===== config.mk =====
export PLATFORM = ihp-sg13g2
export DESIGN_NAME = neuron_o_seq
export DESIGN_NICKNAME = d
export VERILOG_FILES = /design/src/rtl/neuron_o_seq.sv
export SDC_FILE = /design/constraint.sdc
export NUM_CORES = 1
export LEC_CHECK = 0
export BUFFER_PORTS_ARGS = -buffer_cell sg13g2_buf_2
export CAP_MARGIN = 10
export CORE_AREA = 17 17 310 313
export DETAILED_ROUTE_END_ITERATION = 16
export DIE_AREA = 0 0 327 330
export PLACE_DENSITY = 0.85
export SETUP_SLACK_MARGIN = 0.15
export SKIP_LAST_GASP = 1
export SYNTH_ARGS = -nofsm -noshare
export SYNTH_HDL_FRONTEND = slang
export SYNTH_SLANG_ARGS = --single-unit

===== constraint.sdc =====
create_clock -name clock -period 1.9 [get_ports clock]
set_clock_uncertainty 0.2 [all_clocks]
set_input_delay 0.095 -clock clock [delete_from_list [all_inputs] [get_ports clock]]
set_output_delay 0.095 -clock clock [all_outputs]
set_load 0.02 [all_outputs]

===== src/rtl/neuron_o_seq.sv =====
// Sequencer that time-multiplexes one pipelined neuron_o datapath across N_OUT
// output neurons of a 2-input layer, with a loadable weight file and a result stream.
module neuron_o_seq #(
  parameter int WIDTH  = 32,
  parameter int N_OUT  = 4,
  parameter int LAT    = 2,
  parameter int ADDR_W = 6
) (
  input  logic              clock,
  input  logic              reset,
  input  logic              cfg_we,
  input  logic [ADDR_W-1:0] cfg_addr,
  input  logic [WIDTH-1:0]  cfg_data,
  output logic              cfg_err,
  input  logic              in_valid,
  output logic              in_ready,
  input  logic [WIDTH-1:0]  in_a1,
  input  logic [WIDTH-1:0]  in_a2,
  output logic [WIDTH-1:0]  n_a1,
  output logic [WIDTH-1:0]  n_a2,
  output logic [WIDTH-1:0]  n_w1,
  output logic [WIDTH-1:0]  n_w2,
  output logic [WIDTH-1:0]  n_b,
  output logic              n_en,
  input  logic [WIDTH-1:0]  n_y,
  output logic              out_valid,
  input  logic              out_ready,
  output logic [3:0]        out_idx,
  output logic [WIDTH-1:0]  out_y,
  output logic              busy
);

  localparam int IW = (N_OUT > 1) ? $clog2(N_OUT) : 1;
  localparam int TW = $clog2(N_OUT + LAT + 1);
  localparam logic [IW-1:0]   LAST_IDX  = IW'(N_OUT - 1);
  localparam logic [TW-1:0]   LAT_T     = TW'(LAT);
  localparam logic [ADDR_W:0] CFG_LIMIT = (ADDR_W + 1)'(3 * N_OUT);

  typedef enum logic [1:0] {S_IDLE, S_ISSUE, S_DRAIN, S_OUT} state_t;

  state_t           state_q, state_d;
  logic [IW-1:0]    i_q, i_d;   // issue index
  logic [IW-1:0]    c_q, c_d;   // capture index
  logic [IW-1:0]    j_q, j_d;   // output index
  logic [TW-1:0]    t_q, t_d;   // cycles since first issue
  logic [WIDTH-1:0] a1_q, a1_d, a2_q, a2_d;
  logic             cfg_err_q, cfg_err_d;
  logic [WIDTH-1:0] w1_q  [N_OUT];
  logic [WIDTH-1:0] w1_d  [N_OUT];
  logic [WIDTH-1:0] w2_q  [N_OUT];
  logic [WIDTH-1:0] w2_d  [N_OUT];
  logic [WIDTH-1:0] b_q   [N_OUT];
  logic [WIDTH-1:0] b_d   [N_OUT];
  logic [WIDTH-1:0] res_q [N_OUT];
  logic [WIDTH-1:0] res_d [N_OUT];
  logic             cfg_reject;

  always_comb begin
    // NOTE: every variable gets a default before the case so no path can infer a latch.
    state_d   = state_q;
    i_d       = i_q;
    c_d       = c_q;
    j_d       = j_q;
    t_d       = t_q;
    a1_d      = a1_q;
    a2_d      = a2_q;
    w1_d      = w1_q;
    w2_d      = w2_q;
    b_d       = b_q;
    res_d     = res_q;
    in_ready  = 1'b0;
    out_valid = 1'b0;
    n_en      = 1'b0;
    n_a1      = '0;
    n_a2      = '0;
    n_w1      = '0;
    n_w2      = '0;
    n_b       = '0;

    cfg_reject = cfg_we && ((state_q != S_IDLE) || ({1'b0, cfg_addr} >= CFG_LIMIT));
    cfg_err_d  = cfg_reject;
    if (cfg_we && !cfg_reject) begin
      for (int k = 0; k < N_OUT; k++) begin
        if (cfg_addr == ADDR_W'(3 * k))     w1_d[k] = cfg_data;
        if (cfg_addr == ADDR_W'(3 * k + 1)) w2_d[k] = cfg_data;
        if (cfg_addr == ADDR_W'(3 * k + 2)) b_d[k]  = cfg_data;
      end
    end

    case (state_q)
      S_IDLE: begin
        in_ready = 1'b1;
        if (in_valid) begin
          a1_d    = in_a1;
          a2_d    = in_a2;
          i_d     = '0;
          c_d     = '0;
          t_d     = '0;
          state_d = S_ISSUE;
        end
      end
      S_ISSUE, S_DRAIN: begin
        // i parks on the last neuron, so DRAIN simply holds the final operands.
        n_en = 1'b1;
        n_a1 = a1_q;
        n_a2 = a2_q;
        n_w1 = w1_q[i_q];
        n_w2 = w2_q[i_q];
        n_b  = b_q[i_q];
        t_d  = t_q + 1'b1;
        if (state_q == S_ISSUE) begin
          if (i_q == LAST_IDX) state_d = S_DRAIN;
          else                 i_d     = i_q + 1'b1;
        end
        if (t_q >= LAT_T) begin
          res_d[c_q] = n_y;
          if (c_q == LAST_IDX) state_d = S_OUT;
          else                 c_d     = c_q + 1'b1;
        end
      end
      S_OUT: begin
        out_valid = 1'b1;
        if (out_ready) begin
          if (j_q == LAST_IDX) begin
            j_d     = '0;
            state_d = S_IDLE;
          end else begin
            j_d = j_q + 1'b1;
          end
        end
      end
      default: state_d = S_IDLE;
    endcase
  end

  assign busy    = (state_q != S_IDLE);
  assign cfg_err = cfg_err_q;
  assign out_idx = 4'(j_q);
  assign out_y   = res_q[j_q];

  // NOTE: state updates use non-blocking assignment so all flops sample pre-edge values.
  always_ff @(posedge clock or negedge reset) begin
    if (!reset) begin
      state_q   <= S_IDLE;
      i_q       <= '0;
      c_q       <= '0;
      j_q       <= '0;
      t_q       <= '0;
      a1_q      <= '0;
      a2_q      <= '0;
      cfg_err_q <= 1'b0;
      // NOTE: the weight file and result buffer are register arrays, cleared so a reset
      // leaves neither stale weights nor stale results behind.
      for (int k = 0; k < N_OUT; k++) begin
        w1_q[k]  <= '0;
        w2_q[k]  <= '0;
        b_q[k]   <= '0;
        res_q[k] <= '0;
      end
    end else begin
      state_q   <= state_d;
      i_q       <= i_d;
      c_q       <= c_d;
      j_q       <= j_d;
      t_q       <= t_d;
      a1_q      <= a1_d;
      a2_q      <= a2_d;
      cfg_err_q <= cfg_err_d;
      w1_q      <= w1_d;
      w2_q      <= w2_d;
      b_q       <= b_d;
      res_q     <= res_d;
    end
  end

endmodule


; After elaboration in Yosys (flattened, before gate mapping)
; Cells that the tools add are included.
[classes]
n_mux = 41
n_reduce_logical = 29
addsub = 4
n_lt_le_gt_ge = 6
n_bitwise = 3
eq_ne = 24
[op_table]
columns = operator, n
row1 = 32-bit 2-to-1 mux, 14
row2 = 32-bit binary-select mux with 2-bit select, 4
row3 = 128-bit bitwise mux, 1
row4 = 32-bit demux with 2-bit select, 1
row5 = 2-bit AND reduction, 16
row6 = 2-bit 2-to-1 mux, 13
row7 = 6-bit by 3-bit == test with 1-bit output (second input constant), 4
row8 = 6-bit by 4-bit == test with 1-bit output (second input constant), 4
row9 = 2-bit inequality test (second input constant), 7
row10 = 6-bit by 2-bit == test with 1-bit output (second input constant), 2
row11 = 2-bit == test (second input constant), 5
row12 = 3-bit greater-or-equal comparator (second input constant), 3
row13 = 2-bit NOT with 3-bit output, 3
row14 = 2-bit one-hot mux with 2 select lines, 2
row15 = 4-bit AND reduction, 2
row16 = 2-bit by 1-bit adder with 2-bit output (second input constant), 3
row17 = 6-bit by 1-bit == test with 1-bit output (second input constant), 1
row18 = 6-bit by 4-bit greater-or-equal comparator with 1-bit output (second input constant), 1
row19 = 6-bit logical NOT, 1
row20 = 2-bit one-hot mux with 3 select lines, 1
row21 = 3-bit one-hot mux with 2 select lines, 1
row22 = 2-bit nonzero test, 2
row23 = 3-bit by 1-bit adder with 3-bit output (second input constant), 1
row24 = 3-bit by 2-bit greater-or-equal comparator with 1-bit output (second input constant), 1
row25 = 10 further kinds, 14
[totals]
output_inout_bits = 201
register_bits = 588
wordCells = 131

; Logic depth before layout (Yosys ltp)
; Gate-level depths: netlist of run 1.
[depth]
depth_word = 6
depth_mapped = 8
ltp_nobuf = 4

; Worst setup path before layout of run 1
; OpenSTA, ideal clock, no wires.
[synth_path]
path_type = register to register
startpoint = reg state_q[1]
endpoint = reg w1_q[32] in the netlist's numbering
t_arrival_ps = 1095
slack_ps = 483
n_path_buf = 5
path_stages_with_launch = 9
period_less_slack_ps = 1417
required_time_ps = 1578
cell_sequence = dfrbpq_1 buf_8 or4_1 buf_4 buf_8 nor3_1 buf_4 buf_8 mux2_1
[synth_via]
elab_chain_cells = 6
[synth_lines]
columns = element, line_no
row1 = start: declaration, 41  ; state_t state_q, state_d;
row2 = start signal: assignment, 161  ; state_q <= state_d;
row3 = 2-bit nonzero test, 80  ; cfg_reject = cfg_we && ((state_q != S_IDLE) || ({1'b0, cfg_addr} >= CFG_LIMIT));
row4 = 1-bit logical OR, 80
row5 = 1-bit logical AND, 80
row6 = 1-bit logical NOT, 82  ; if (cfg_we && !cfg_reject) begin
row7 = 1-bit logical AND, 82
row8 = 2-bit AND reduction (no source line), n/a
row9 = end signal: assignment, 169  ; w1_q <= w1_d;
row10 = end: declaration, 48  ; logic [WIDTH-1:0] w1_q [N_OUT];
; No other way between the ends.
; A chain may end at the register's enable or synchronous reset.

; Worst setup path after layout of run 1
[layout_path]
startpoint = reg state_q[0]
endpoint = reg w2_q[84] in the netlist's numbering
[layout_via]
elab_chain_cells = 6
[layout_lines]
columns = element, line_no
row1 = 2-bit nonzero test, 80
row2 = 1-bit logical OR, 80
row3 = 1-bit logical AND, 80
row4 = 1-bit logical NOT, 82
row5 = 1-bit logical AND, 82
row6 = 2-bit AND reduction (no source line), n/a
row7 = end signal: assignment, 170  ; w2_q <= w2_d;
row8 = end: declaration, 50  ; logic [WIDTH-1:0] w2_q [N_OUT];
; No other way between the ends.

==> metrics.txt, run 1 <==
# TYPE chip_impl_metric gauge
chip_impl_metric{name="post-layout-total-power",unit="mW"} 44.0
chip_impl_metric{name="synth.yosys.seq_area_share",unit=""} 0.585
chip_impl_metric{name="start_util",unit=""} 0.579
chip_impl_metric{name="switching_power",unit="mW"} 9.75
chip_impl_metric{name="vias_per_cell",unit=""} 7.04
chip_impl_metric{name="finish.cell_count_without_fillers",unit=""} 2451
chip_impl_info{name="hold_path.class",value="in2reg"} 1
chip_impl_metric{name="ratio_of_total_power_to_cell_area",unit="nW/µm²"} 737
chip_impl_metric{name="combPwrFrac",unit=""} 0.261
chip_impl_metric{name="first_global_vias",unit=""} 18503
chip_impl_metric{name="final-max-slew-violation-count",unit=""} 0
chip_impl_metric{name="cts_htree_levels",unit=""} 4
chip_impl_metric{name="cp_num_buf_inv",unit=""} 2
chip_impl_metric{name="die-width",unit="µm"} 327
chip_impl_metric{name="floorplan.die.height",unit="µm"} 330
chip_impl_metric{name="clock_input_transition_at_the_sequential_cells_of_the_worst_setup_and_hold_paths",unit="ns"} 0.02
chip_impl_metric{name="peakVddDrop",unit="mV"} 20.7
chip_impl_metric{name="multi_input_area",unit="µm²"} 17600
chip_impl_metric{name="grt_overflow_total",unit=""} 0
chip_impl_metric{name="critical_path_cell_count",unit=""} 5
chip_impl_metric{name="crit_fanout",unit=""} 7
chip_impl_metric{name="reg2reg_depth",unit=""} 5
chip_impl_metric{name="total_clock_buffers_created_by_cts",unit=""} 91
chip_impl_info{name="critical_path.endpoint",value="w2_q[84]"} 1
chip_impl_info{name="synth.top_cells.by_count",value="588 x sg13g2_dfrbpq_1, 576 x sg13g2_mux2_1, 161 x sg13g2_and2_1"} 1
chip_impl_metric{name="static-leakage-power",unit="nW"} 2200
chip_impl_metric{name="drcViolationCount",unit=""} 0
chip_impl_metric{name="routedLengthmetal2",unit="mm"} 56.8
chip_impl_metric{name="nNetsFinal",unit=""} 2585
chip_impl_metric{name="synth-seq-cells",unit=""} 588
chip_impl_metric{name="cp_data_arrival_time",unit="ns"} 1.79
chip_impl_metric{name="grt_util_all_layers",unit=""} 0.121
chip_impl_metric{name="detail_route.first_pass.iterations",unit=""} 5
chip_impl_info{name="synth_top_cells_by_area",value="sg13g2_dfrbpq_1 59%, sg13g2_mux2_1 21%, sg13g2_mux4_1 9.9%"} 1
chip_impl_metric{name="power_switching_share",unit=""} 0.221
chip_impl_metric{name="setup.reg_to_reg.worst_slack",unit="ns"} 0.12
chip_impl_metric{name="postSynthAreaPerCell",unit="µm²"} 28.9
chip_impl_info{name="timing.critical_path.slowest_stage_cell",value="sg13g2_nor4_1"} 1
chip_impl_metric{name="final_antenna_net_count",unit=""} 0
chip_impl_metric{name="antennaDiodeCount",unit=""} 0
chip_impl_metric{name="fanout_violations",unit=""} 1
chip_impl_info{name="clock-root-buffer",value="sg13g2_buf_16"} 1
chip_impl_info{name="status",value="finished, violations left"} 1
chip_impl_metric{name="routed-via-count",unit=""} 17248
chip_impl_metric{name="p_seq_frac",unit=""} 0.486
chip_impl_metric{name="antenna_found_initial",unit=""} 0
chip_impl_metric{name="maxClockFrequency",unit="MHz"} 560
chip_impl_metric{name="area.sequential",unit="µm²"} 28800
chip_impl_info{name="yosysMostFrequentCell",value="sg13g2_dfrbpq_1"} 1
chip_impl_info{name="cp_cell_sequence",value="or4_1, nor4_1, buf_4, buf_1, mux2_1"} 1
chip_impl_metric{name="internal_power_contribution",unit="mW"} 34.3
chip_impl_metric{name="synth_cells",unit=""} 1706
chip_impl_metric{name="clockPowerShare",unit=""} 0.253
chip_impl_metric{name="well_tap_count",unit=""} 0
chip_impl_info{name="synth_top_cell_by_area",value="sg13g2_dfrbpq_1"} 1
chip_impl_info{name="ys.flop_type",value="sg13g2_dfrbpq_1"} 1
chip_impl_metric{name="syn2layout_area_growth",unit="%"} 21.3
chip_impl_metric{name="whs_path_depth",unit=""} 5
chip_impl_info{name="violations_in_the_final_reports",value="fanout limit"} 1
chip_impl_metric{name="relSlewSlack",unit=""} 0.844
chip_impl_metric{name="drtIter0Drc",unit=""} 1158
chip_impl_metric{name="routedWlPerCell",unit="µm"} 41.8
chip_impl_info{name="cts_tree",value="built"} 1
chip_impl_info{name="end_kind",value="flip-flop"} 1
chip_impl_metric{name="routed_wirelength",unit="mm"} 102
chip_impl_metric{name="core.rowCount",unit=""} 77
chip_impl_metric{name="post-route-min-period",unit="ns"} 1.78
chip_impl_metric{name="worst_hold_slack",unit="ns"} 0.0496
chip_impl_metric{name="clkLatencyLatePin",unit="ns"} 0.32
chip_impl_info{name="worstSetupPathType",value="reg2reg"} 1
chip_impl_metric{name="yosys.cell_types.count",unit=""} 33
chip_impl_metric{name="cap_violations",unit=""} 0
chip_impl_metric{name="clockBufferDepth",unit=""} 3
chip_impl_metric{name="mappedNetlistArea",unit="µm²"} 49200
chip_impl_info{name="r2r-end",value="w2_q[84]"} 1
chip_impl_metric{name="num-fill-cells",unit=""} 3051
chip_impl_metric{name="worst_ep_required_time",unit="ns"} 1.91
chip_impl_metric{name="totalNegativeSetupSlack",unit="ns"} 0
chip_impl_metric{name="numPortBuffers",unit=""} 337
chip_impl_metric{name="routability_driven_placement_congestion_ratio",unit=""} 0.527
chip_impl_metric{name="wire_length_of_the_first_global_routing_pass",unit="mm"} 152
chip_impl_metric{name="fp.dieArea",unit="µm²"} 108000
chip_impl_metric{name="grt_start_max_net_pins",unit=""} 17
chip_impl_info{name="start_kind",value="flip-flop"} 1
chip_impl_metric{name="top_level_ports",unit=""} 340
chip_impl_metric{name="hpwlAfterDp",unit="mm"} 70.9
chip_impl_info{name="r2r_start",value="state_q[0]"} 1
chip_impl_metric{name="slew_at_the_pin_closest_to_its_max_slew_limit",unit="ns"} 0.391
chip_impl_metric{name="metal4_length",unit="mm"} 3.00
chip_impl_metric{name="drive_gt1_frac",unit=""} 0.243
chip_impl_info{name="rsz0062_at_grt",value="true"} 1
chip_impl_metric{name="yosysWarningCount",unit=""} 1
chip_impl_metric{name="critPathMaxStageDelay",unit="ns"} 0.38
chip_impl_metric{name="setup_violations",unit=""} 0
chip_impl_metric{name="placedCellCount",unit=""} 2207
chip_impl_metric{name="final.period_utilization",unit=""} 0.939
chip_impl_metric{name="clock_sink_count",unit=""} 588
chip_impl_metric{name="fp.coreArea",unit="µm²"} 85100
chip_impl_info{name="crit_path_start",value="state_q[0]"} 1
chip_impl_metric{name="detailroute.wirelength.metal3",unit="mm"} 42.5
chip_impl_metric{name="timing.final.hold_violations",unit=""} 0
chip_impl_info{name="timing.critical_path.max_delay_family",value="simple AND/OR/NAND/NOR gates"} 1
chip_impl_metric{name="synth_top_area_share",unit=""} 0.585
-- per-stage QoR --
stage	worst slack [ns]	area (µm²)	utilization
after CTS	0.0853	59300	0.697
final	0.116	59700	0.702
after floorplan	0.483	49200	-
after detailed placement	0.0709	52400	0.616
after global routing	0.100	59700	0.702
after global placement	0.136	52400	0.616
-- power by group through the flow --
stage                     combinational, mW  sequential [mW]  clock [mW]
after floorplan                        8.26             21.0           0
after global placement                 10.2             21.3           0
after detailed placement               10.4             21.4           0
after CTS                              10.9             21.3        11.1
after global routing                   12.1             21.5        11.6
final                                  11.5             21.4        11.1
-- worst min-delay path, stage by stage --
cell,delay (ns)
sg13g2_buf_2,0.07
sg13g2_nand3_1,0.09
sg13g2_nor3_2,0.06
sg13g2_buf_4,0.10
sg13g2_mux2_1,0.10
-- per-layer routing --
metal   GRT usage  vias up  part of all wire
Metal1          -     8290                 -
Metal5   0.000253        -           0.00065
Metal2      0.316     8574              0.56
Metal4    0.00444        6             0.029
Metal3      0.178      378              0.41
-- registers in the layout, indices dropped and copies added (netlist names), 3 cells and up --
| signal | cells |
|---|---|
| b_q | 128 |
| res_q | 128 |
| w1_q | 128 |
| w2_q | 128 |
| a1_q | 32 |
| a2_q | 32 |
| t_q | 3 |
-- what timing repair did --
item	CTS	global route
gates resized for setup	52	58
hold buffers	137	0
endpoints found under the hold margin	558	0
setup buffers	1	8
setup endpoints to repair	390	355
pin swaps	2	2
-- logic make-up after synthesis --
logic type / share of synthesized area
other: 0.000147
muxes: 0.311
DFF: 0.585
xor gates and xnor gates: 0.00118
and+or+nand+nor: 0.0397
AOI/OAI and AO/OA: 0.00453
buffers and inverters: 0.0580
-- layout make-up --
class	count	area share
Sequential cell	588	0.482
Multi-Input combinational cell	936	0.295
Timing Repair Buffer	817	0.147
Clock buffer	97	0.0737
Inverter	10	0.000942
Tie cell	2	0.000243
Clock inverter	1	0.000182
-- how the worst min path moves through the flow --
stage           startpoint  endpoint  slack, ns
2_1_floorplan        reset   a1_q[0]     -0.008
3_3_place_gp     in_a2[15]  a2_q[15]       0.09
3_5_place_dp     in_a2[10]  a2_q[10]       0.09
4_1_cts        cfg_addr[0]  w1_q[18]       0.02
5_1_grt        cfg_addr[0]  w2_q[37]       0.02
6_report       cfg_addr[0]  w2_q[37]       0.05
-- layout by cell type, fill, tap and decap left out, types with 8 or more instances in the layout --
master / count
sg13g2_and2_2: 8
sg13g2_and2_1: 153
sg13g2_dlygate4sd3_1: 137
sg13g2_buf_8: 38
sg13g2_inv_1: 9
sg13g2_buf_2: 403
sg13g2_nor3_2: 8
sg13g2_mux4_1: 128
sg13g2_buf_4: 31
sg13g2_buf_1: 207
sg13g2_buf_16: 98
sg13g2_mux2_1: 576
sg13g2_dfrbpq_1: 586
Note: power is estimated with default switching activity, not from simulation.
==> inputs of run 2 (changes only) <==
--- a/config.mk
+++ b/config.mk
@@ -10,8 +10,9 @@
 export CORE_AREA = 17 17 310 313
 export DETAILED_ROUTE_END_ITERATION = 16
 export DIE_AREA = 0 0 327 330
+export GPL_TIMING_DRIVEN = 0
 export PLACE_DENSITY = 0.85
-export SETUP_SLACK_MARGIN = 0.15
+export SETUP_SLACK_MARGIN = 0.5
 export SKIP_LAST_GASP = 1
 export SYNTH_ARGS = -nofsm -noshare
 export SYNTH_HDL_FRONTEND = slang
==> metrics.txt, run 2 (synthesis results as in run 1) <==
# TYPE chip_impl_metric gauge
chip_impl_info{name="layout_commonest_cell",value="sg13g2_dfrbpq_1"} 1
chip_impl_info{name="status",value="finished, violations left"} 1
chip_impl_metric{name="routed_wirelength",unit="mm"} 141
chip_impl_info{name="timing.critical_path.slowest_stage_cell",value="sg13g2_mux4_1"} 1
chip_impl_metric{name="clock_input_transition_at_the_sequential_cells_of_the_worst_setup_and_hold_paths",unit="ns"} 0.03
chip_impl_info{name="layout.cells.most_common_list",value="586 x sg13g2_dfrbpq_1, 576 x sg13g2_mux2_1, 248 x sg13g2_buf_8, 245 x sg13g2_buf_1, 223 x sg13g2_buf_2"} 1
chip_impl_info{name="hold_path.class",value="reg2reg"} 1
chip_impl_info{name="clock-root-buffer",value="sg13g2_buf_16"} 1
chip_impl_metric{name="worst_ep_required_time",unit="ns"} 1.60
chip_impl_metric{name="die-width",unit="µm"} 327
chip_impl_metric{name="fanout_violations",unit=""} 2
chip_impl_metric{name="final-max-slew-violation-count",unit=""} 0
chip_impl_metric{name="drcViolationCount",unit=""} 0
chip_impl_metric{name="drtIter0Drc",unit=""} 1836
chip_impl_metric{name="syn2layout_area_growth",unit="%"} 38.7
chip_impl_info{name="rsz0062_at_grt",value="true"} 1
chip_impl_metric{name="grt_util_all_layers",unit=""} 0.140
chip_impl_info{name="worstSetupPathType",value="reg2out"} 1
chip_impl_metric{name="internal_power_contribution",unit="mW"} 38.0
chip_impl_metric{name="ratio_of_total_power_to_cell_area",unit="nW/µm²"} 730
chip_impl_info{name="r2r_start",value="state_q[1]"} 1
chip_impl_metric{name="routed-via-count",unit=""} 20379
chip_impl_metric{name="clockPowerShare",unit=""} 0.231
chip_impl_metric{name="first_global_vias",unit=""} 19549
chip_impl_metric{name="clockBufferDepth",unit=""} 3
chip_impl_info{name="cts_tree",value="built"} 1
chip_impl_info{name="critical_path.endpoint",value="n_b[15]"} 1
chip_impl_metric{name="switching_power",unit="mW"} 11.8
chip_impl_metric{name="cts_htree_levels",unit=""} 4
chip_impl_metric{name="maxClockFrequency",unit="MHz"} 507
chip_impl_metric{name="wire_length_of_the_first_global_routing_pass",unit="mm"} 171
chip_impl_metric{name="hpwlAfterDp",unit="mm"} 81.4
chip_impl_metric{name="slew_at_the_pin_closest_to_its_max_slew_limit",unit="ns"} 0.310
chip_impl_metric{name="clock_sink_count",unit=""} 588
chip_impl_metric{name="critPathMaxStageDelay",unit="ns"} 0.25
chip_impl_metric{name="setup_violations",unit=""} 21
chip_impl_metric{name="routedWlPerCell",unit="µm"} 53.6
chip_impl_info{name="cp_cell_sequence",value="buf_1, buf_4, buf_1, buf_2, mux4_1, and2_2, buf_8"} 1
chip_impl_metric{name="antenna_found_initial",unit=""} 0
chip_impl_metric{name="grt_overflow_total",unit=""} 0
chip_impl_metric{name="layout_setup_ws",unit="ns"} -0.0742
chip_impl_metric{name="whs_path_depth",unit=""} 1
chip_impl_metric{name="vias_per_cell",unit=""} 7.77
chip_impl_metric{name="peakVddDrop",unit="mV"} 7.04
chip_impl_metric{name="fp.dieArea",unit="µm²"} 108000
chip_impl_metric{name="post-route-min-period",unit="ns"} 1.97
chip_impl_info{name="r2r-end",value="b_q[59]"} 1
chip_impl_metric{name="finish.cell_count_without_fillers",unit=""} 2623
chip_impl_metric{name="top_level_ports",unit=""} 340
chip_impl_info{name="most_prevalent_standard_cell_on_the_critical_path",value="sg13g2_buf_1"} 1
chip_impl_metric{name="static-leakage-power",unit="nW"} 1990
chip_impl_metric{name="final.period_utilization",unit=""} 1.04
chip_impl_metric{name="timing.final.hold_violations",unit=""} 0
chip_impl_metric{name="nNetsFinal",unit=""} 2748
chip_impl_metric{name="placement.setup.worst_slack",unit="ns"} -0.627
chip_impl_metric{name="routability_driven_placement_congestion_ratio",unit=""} 0.515
chip_impl_metric{name="cp_data_arrival_time",unit="ns"} 1.68
chip_impl_metric{name="numPortBuffers",unit=""} 335
chip_impl_metric{name="crit_fanout",unit=""} 8
chip_impl_metric{name="clkLatencyLatePin",unit="ns"} 0.33
chip_impl_metric{name="core.rowCount",unit=""} 77
chip_impl_metric{name="grt_start_max_net_pins",unit=""} 17
chip_impl_metric{name="final_antenna_net_count",unit=""} 0
chip_impl_metric{name="placed_area",unit="µm²"} 54100
chip_impl_info{name="start_kind",value="flip-flop"} 1
chip_impl_metric{name="detail_route.first_pass.iterations",unit=""} 5
chip_impl_metric{name="power_switching_share",unit=""} 0.238
chip_impl_metric{name="combPwrFrac",unit=""} 0.340
chip_impl_metric{name="total_clock_buffers_created_by_cts",unit=""} 91
chip_impl_metric{name="reg2reg_depth",unit=""} 12
chip_impl_metric{name="fin_area",unit="µm²"} 68300
chip_impl_metric{name="fp.coreArea",unit="µm²"} 85100
chip_impl_metric{name="well_tap_count",unit=""} 0
chip_impl_metric{name="relSlewSlack",unit=""} 0.876
chip_impl_metric{name="floorplan.die.height",unit="µm"} 330
chip_impl_metric{name="p_seq_frac",unit=""} 0.429
chip_impl_metric{name="setup.reg_to_reg.worst_slack",unit="ns"} -0.05
chip_impl_metric{name="cap_violations",unit=""} 0
chip_impl_info{name="end_kind",value="output pin"} 1
chip_impl_info{name="crit_path_start",value="i_q[1]"} 1
chip_impl_info{name="violations_in_the_final_reports",value="fanout limit, setup timing"} 1
chip_impl_metric{name="start_util",unit=""} 0.579
chip_impl_metric{name="placedCellCount",unit=""} 2288
chip_impl_metric{name="drive_gt1_frac",unit=""} 0.303
## run 2: cell count changes in the layout (fill, tap and decap cells not counted), moves of 11 or more
cell,change
sg13g2_buf_16,+110
sg13g2_and2_1,-64
sg13g2_buf_4,-11
sg13g2_buf_2,-180
sg13g2_buf_8,+210
sg13g2_buf_1,+38
sg13g2_and2_2,+64
## run 2: worst min path at each step
stage                    end  slack, ns         from
floorplan            a1_q[0]     -0.008        reset
global placement     a2_q[7]       0.09     in_a2[7]
detailed placement   a2_q[5]       0.09     in_a2[5]
CTS                 w1_q[96]       0.02  cfg_addr[1]
global route        a2_q[30]       0.09    in_a2[30]
finish              w2_q[21]       0.12     w2_q[21]
## run 2: worst max-delay path, delay by kind of cell (launching register included)
kind,cells,cell delay [ns]
buffers and inverters,5,0.75
DFF,1,0.19
muxes,1,0.25
and+or+nand+nor,1,0.15
## run 2: timing repair
item | in CTS | in global routing
endpoints found under the hold margin | 332 | 0
setup endpoints to repair | 858 | 959
gates resized for setup | 360 | 362
pin swaps | 14 | 24
hold buffers | 133 | 0
setup buffers | 21 | 74
## run 2: area by class of cell
cell class | count | area [µm²]
Sequential cell | 588 | 28800
Clock buffer | 97 | 4400
Timing Repair Buffer | 809 | 13100
Antenna cell | 9 | 49.0
Fill cell | 2215 | 16800
Clock inverter | 1 | 10.9
Tie cell | 2 | 14.5
Multi-Input combinational cell | 936 | 17800
Inverter | 10 | 68.9
Buffer | 171 | 4080
## run 2: per-layer routing
metal | up-vias | GRT usage | wire [µm]
Metal3 | 1138 | 0.201 | 53600
Metal5 | - | 0.000442 | 164
Metal1 | 8646 | - | -
Metal2 | 10584 | 0.367 | 75900
Metal4 | 11 | 0.0117 | 11100
## run 2: stage by stage
| stage | TNS [ns] | util | power, mW | hold slack (ns) |
|---|---|---|---|---|
| final | -0.397 | 0.802 | 49.8 | 0.116 |
| after CTS | 0 | 0.743 | 46.0 | 0.0162 |
| after detailed placement | -124.77 | 0.635 | 33.2 | 0.0888 |
| after global routing | -12.93 | 0.802 | 50.8 | 0.0861 |
| after floorplan | 0 | - | 29.2 | -0.00799 |
| after global placement | -3024.30 | 0.614 | 32.8 | 0.0875 |
## run 2: power by group through the flow
stage	Clock, mW	Combinational [mW]	Sequential, mW
after detailed placement	0	11.9	21.3
after global placement	0	11.2	21.5
after CTS	11.1	13.7	21.2
after floorplan	0	8.26	21.0
after global routing	11.8	17.5	21.5
final	11.5	16.9	21.4
==> inputs of run 3 (changes only) <==
--- a/config.mk
+++ b/config.mk
@@ -5,11 +5,12 @@
 export SDC_FILE = /design/constraint.sdc
 export NUM_CORES = 1
 export LEC_CHECK = 0
+export ABC_AREA = 1
 export BUFFER_PORTS_ARGS = -buffer_cell sg13g2_buf_2
 export CAP_MARGIN = 10
-export CORE_AREA = 17 17 310 313
+export CORE_AREA = 17 17 316 319
 export DETAILED_ROUTE_END_ITERATION = 16
-export DIE_AREA = 0 0 327 330
+export DIE_AREA = 0 0 333 336
 export GPL_TIMING_DRIVEN = 0
 export PLACE_DENSITY = 0.85
 export SETUP_SLACK_MARGIN = 0.5
@@ -17,3 +18,4 @@
 export SYNTH_ARGS = -nofsm -noshare
 export SYNTH_HDL_FRONTEND = slang
 export SYNTH_SLANG_ARGS = --single-unit
+export TNS_END_PERCENT = 50
==> metrics.txt, run 3 <==
# TYPE chip_impl_metric gauge
chip_impl_metric{name="routedWlPerCell",unit="µm"} 56.2
chip_impl_metric{name="routedLengthmetal2",unit="mm"} 84.4
chip_impl_metric{name="maxClockFrequency",unit="MHz"} 441
chip_impl_metric{name="ratio_of_total_power_to_cell_area",unit="nW/µm²"} 770
chip_impl_metric{name="floorplan.die.height",unit="µm"} 336
chip_impl_metric{name="clock_input_transition_at_the_sequential_cells_of_the_worst_setup_and_hold_paths",unit="ns"} 0.03
chip_impl_metric{name="drtIter0Drc",unit=""} 6465
chip_impl_info{name="timing.critical_path.slowest_stage_cell",value="sg13g2_dfrbpq_1"} 1
chip_impl_metric{name="top_level_ports",unit=""} 340
chip_impl_metric{name="setup_violations",unit=""} 381
chip_impl_info{name="synth_top_cells_by_area",value="sg13g2_dfrbpq_1 55%, sg13g2_o21ai_1 7.9%, sg13g2_nand2_1 7.2%"} 1
chip_impl_metric{name="clock_sink_count",unit=""} 588
chip_impl_metric{name="synth-seq-cells",unit=""} 588
chip_impl_metric{name="well_tap_count",unit=""} 0
chip_impl_metric{name="placed_area",unit="µm²"} 57600
chip_impl_metric{name="syn2layout_area_growth",unit="%"} 42.9
chip_impl_metric{name="hpwlAfterDp",unit="mm"} 114
chip_impl_metric{name="timing.final.hold_violations",unit=""} 0
chip_impl_metric{name="core.rowCount",unit=""} 79
chip_impl_metric{name="fp.coreArea",unit="µm²"} 89200
chip_impl_metric{name="fin_area",unit="µm²"} 74600
chip_impl_metric{name="detailroute.wirelength.metal3",unit="mm"} 82.4
chip_impl_metric{name="grt_util_all_layers",unit=""} 0.198
chip_impl_metric{name="clkLatencyLatePin",unit="ns"} 0.34
chip_impl_metric{name="final.period_utilization",unit=""} 1.19
chip_impl_metric{name="post-layout-total-power",unit="mW"} 57.5
chip_impl_metric{name="switching_power",unit="mW"} 18.5
chip_impl_metric{name="grt_overflow_total",unit=""} 0
chip_impl_info{name="clock-root-buffer",value="sg13g2_buf_16"} 1
chip_impl_info{name="cp_cell_sequence",value="buf_8, nand2_2, buf_1, buf_1, buf_1, buf_1, buf_1, buf_1, buf_1, buf_1, buf_1, buf_2, buf_1, buf_1, buf_1, buf_1, buf_1, buf_1, buf_1, o21ai_1, nand2_1, nand3b_1"} 1
chip_impl_metric{name="first_global_vias",unit=""} 28781
chip_impl_metric{name="relSlewSlack",unit=""} 0.835
chip_impl_metric{name="internal_power_contribution",unit="mW"} 39.0
chip_impl_metric{name="routed_wirelength",unit="mm"} 228
chip_impl_info{name="violations_in_the_final_reports",value="fanout limit, setup timing"} 1
chip_impl_metric{name="synth.yosys.seq_area_share",unit=""} 0.552
chip_impl_metric{name="mappedNetlistArea",unit="µm²"} 52200
chip_impl_metric{name="yosys.cell_types.count",unit=""} 28
chip_impl_info{name="rsz0062_at_grt",value="true"} 1
chip_impl_metric{name="postSynthAreaPerCell",unit="µm²"} 17.4
chip_impl_metric{name="grt_start_max_net_pins",unit=""} 17
chip_impl_metric{name="slew_at_the_pin_closest_to_its_max_slew_limit",unit="ns"} 0.415
chip_impl_metric{name="holdBufCountCts",unit=""} 133
chip_impl_metric{name="crit_fanout",unit=""} 6
chip_impl_info{name="synth_top_cell_by_area",value="sg13g2_dfrbpq_1"} 1
chip_impl_info{name="cts_tree",value="built"} 1
chip_impl_metric{name="yosysWarningCount",unit=""} 1
chip_impl_info{name="ys.flop_type",value="sg13g2_dfrbpq_1"} 1
chip_impl_metric{name="detail_route.first_pass.iterations",unit=""} 5
chip_impl_metric{name="combPwrFrac",unit=""} 0.413
chip_impl_info{name="status",value="finished, violations left"} 1
chip_impl_metric{name="routed-via-count",unit=""} 35245
chip_impl_metric{name="synth_top_area_share",unit=""} 0.552
chip_impl_metric{name="worst_hold_slack",unit="ns"} 0.0802
chip_impl_info{name="start_kind",value="flip-flop"} 1
chip_impl_metric{name="wire_length_of_the_first_global_routing_pass",unit="mm"} 250
chip_impl_info{name="synth.top_cells.by_count",value="588 x sg13g2_dfrbpq_1, 518 x sg13g2_nand2_1, 457 x sg13g2_o21ai_1"} 1
chip_impl_metric{name="final-max-slew-violation-count",unit=""} 0
chip_impl_metric{name="cp_data_arrival_time",unit="ns"} 2.28
chip_impl_metric{name="power_switching_share",unit=""} 0.321
chip_impl_metric{name="cp_num_buf_inv",unit=""} 18
chip_impl_info{name="layout.cells.most_common_list",value="583 x sg13g2_dfrbpq_1, 457 x sg13g2_o21ai_1, 429 x sg13g2_nand2_1, 365 x sg13g2_buf_1, 323 x sg13g2_buf_2"} 1
chip_impl_metric{name="vias_per_cell",unit=""} 8.69
chip_impl_metric{name="clockPowerShare",unit=""} 0.206
chip_impl_metric{name="fp.dieArea",unit="µm²"} 112000
chip_impl_metric{name="routability_driven_placement_congestion_ratio",unit=""} 0.533
chip_impl_info{name="worstSetupPathType",value="reg2reg"} 1
chip_impl_metric{name="drive_gt1_frac",unit=""} 0.297
chip_impl_metric{name="clockBufferDepth",unit=""} 3
chip_impl_metric{name="nNetsFinal",unit=""} 4187
chip_impl_metric{name="critPathMaxStageDelay",unit="ns"} 0.19
chip_impl_metric{name="p_seq_frac",unit=""} 0.381
chip_impl_metric{name="peakVddDrop",unit="mV"} 38.6
chip_impl_info{name="hold_path.class",value="in2reg"} 1
chip_impl_metric{name="layout_setup_ws",unit="ns"} -0.366
chip_impl_metric{name="synthSimpleGateAreaFrac",unit=""} 0.188
chip_impl_info{name="main_combinational_cell_family_by_area_after_synthesis",value="simple AND/OR/NAND/NOR gates"} 1
chip_impl_info{name="most_prevalent_standard_cell_on_the_critical_path",value="sg13g2_buf_1"} 1
chip_impl_metric{name="cts_htree_levels",unit=""} 4
chip_impl_metric{name="antenna_found_initial",unit=""} 0
chip_impl_metric{name="cap_violations",unit=""} 0
chip_impl_metric{name="post_synth_mux_area_share",unit=""} 0.0222
chip_impl_metric{name="post-route-min-period",unit="ns"} 2.27
chip_impl_info{name="yosysMostFrequentCell",value="sg13g2_dfrbpq_1"} 1
chip_impl_metric{name="synth_xor_xnor_area_share",unit=""} 0.000834
chip_impl_metric{name="die-width",unit="µm"} 333
chip_impl_metric{name="synth_compound_area_frac",unit=""} 0.136
chip_impl_metric{name="total_clock_buffers_created_by_cts",unit=""} 91
chip_impl_metric{name="fanout_violations",unit=""} 1
chip_impl_info{name="layout_commonest_cell",value="sg13g2_dfrbpq_1"} 1
chip_impl_metric{name="start_util",unit=""} 0.586
chip_impl_metric{name="static-leakage-power",unit="nW"} 1970
chip_impl_metric{name="final_antenna_net_count",unit=""} 0
chip_impl_metric{name="metal4_length",unit="mm"} 56.6
chip_impl_metric{name="worst_ep_required_time",unit="ns"} 1.92
chip_impl_info{name="timing.critical_path.max_delay_family",value="buffers and inverters"} 1
chip_impl_metric{name="drcViolationCount",unit=""} 0
chip_impl_info{name="end_kind",value="flip-flop"} 1
chip_impl_metric{name="synth_cells",unit=""} 2998
chip_impl_metric{name="numPortBuffers",unit=""} 305
run 3: cell count changes after synthesis, moves of 171 or more:
cell            previous run  this run
sg13g2_inv_1               9       180
sg13g2_nor2_1              1       172
sg13g2_nand4_1             1       192
sg13g2_nand2_1             3       518
sg13g2_mux2_1            576        64
sg13g2_o21ai_1             7       457
run 3: per-stage QoR:
| step | std cells | TNS [ns] | setup WS, ns | util |
|---|---|---|---|---|
| final | 4055 | -29.24 | -0.366 | 0.837 |
| after global placement | 3304 | -3168.99 | -5.84 | 0.617 |
| after floorplan | 2999 | 0 | 0.486 | - |
| after global routing | 4053 | -45.14 | -0.433 | 0.837 |
| after detailed placement | 3655 | -173.60 | -0.732 | 0.646 |
| after CTS | 3940 | 0 | 0.0484 | 0.760 |
run 3: power groups by stage:
| stage | combinational [mW] | sequential [mW] | clock, mW |
|---|---|---|---|
| 2_1_floorplan | 7.18 | 21.2 | 0 |
| 3_3_place_gp | 11.8 | 21.8 | 0 |
| 3_5_place_dp | 13.0 | 21.4 | 0 |
| 4_1_cts | 16.8 | 21.4 | 11.1 |
| 5_1_grt | 24.2 | 22.0 | 12.0 |
| 6_report | 23.7 | 21.9 | 11.8 |
run 3: worst reg2reg max path, stage delays in order (launching register included):
cell and delay [ns]:
sg13g2_dfrbpq_1 0.19, sg13g2_buf_8 0.10, sg13g2_nand2_2 0.08, sg13g2_buf_1 0.09
sg13g2_buf_1 0.07, sg13g2_buf_1 0.07, sg13g2_buf_1 0.07, sg13g2_buf_1 0.08
sg13g2_buf_1 0.07, sg13g2_buf_1 0.07, sg13g2_buf_1 0.07, sg13g2_buf_1 0.08
sg13g2_buf_2 0.09, sg13g2_buf_1 0.06, sg13g2_buf_1 0.07, sg13g2_buf_1 0.07
sg13g2_buf_1 0.07, sg13g2_buf_1 0.07, sg13g2_buf_1 0.08, sg13g2_buf_1 0.08
sg13g2_o21ai_1 0.08, sg13g2_nand2_1 0.16, sg13g2_nand3b_1 0.07
run 3: repair_timing:
item | in CTS | in global routing
endpoints found under the setup margin | 773 | 791
pin swaps | 70 | 123
gates resized for setup | 483 | 652
endpoints found under the hold margin | 442 | 1
setup buffers | 54 | 113
run 3: final cells by class:
type	count	area, µm²
inverter	181	1020
fill	1942	14500
clock inverter	1	10.9
clock buffer	97	4400
buffer	298	6720
sequential	588	28800
timing repair buffer	956	14900
tie	2	14.5
multi-input combinational	1930	18700
antenna	2	10.9
run 3: path summary, 6_finish.rpt:
check	from	to	slack (ns)	cells after the start
setup / recovery	i_q[0]	state_q[1]	-0.37	22
hold / removal	cfg_addr[1]	w1_q[103]	0.08	6
setup reg to reg	i_q[0]	state_q[1]	-0.37	22
hold reg to reg	b_q[2]	b_q[2]	0.10	2
max in group asynchronous	reset	w2_q[63]	0.30	6
min in group asynchronous	reset	w1_q[16]	0.21	3
run 3: routing by layer:
layer   GRT usage  share of wire  vias up
Metal1          -              -    12770
Metal2      0.478           0.37    16321
Metal3      0.279           0.36     5549
Metal4     0.0600           0.25      605
Metal5    0.00431          0.019        -
run 3: kinds of logic after synthesis:
family,count (synthesis)
buffers and inverters,479
AOI/OAI and AO/OA,718
DFF,588
muxes,64
xor gates and xnor gates,3
and+or+nand+nor,1145
other,1
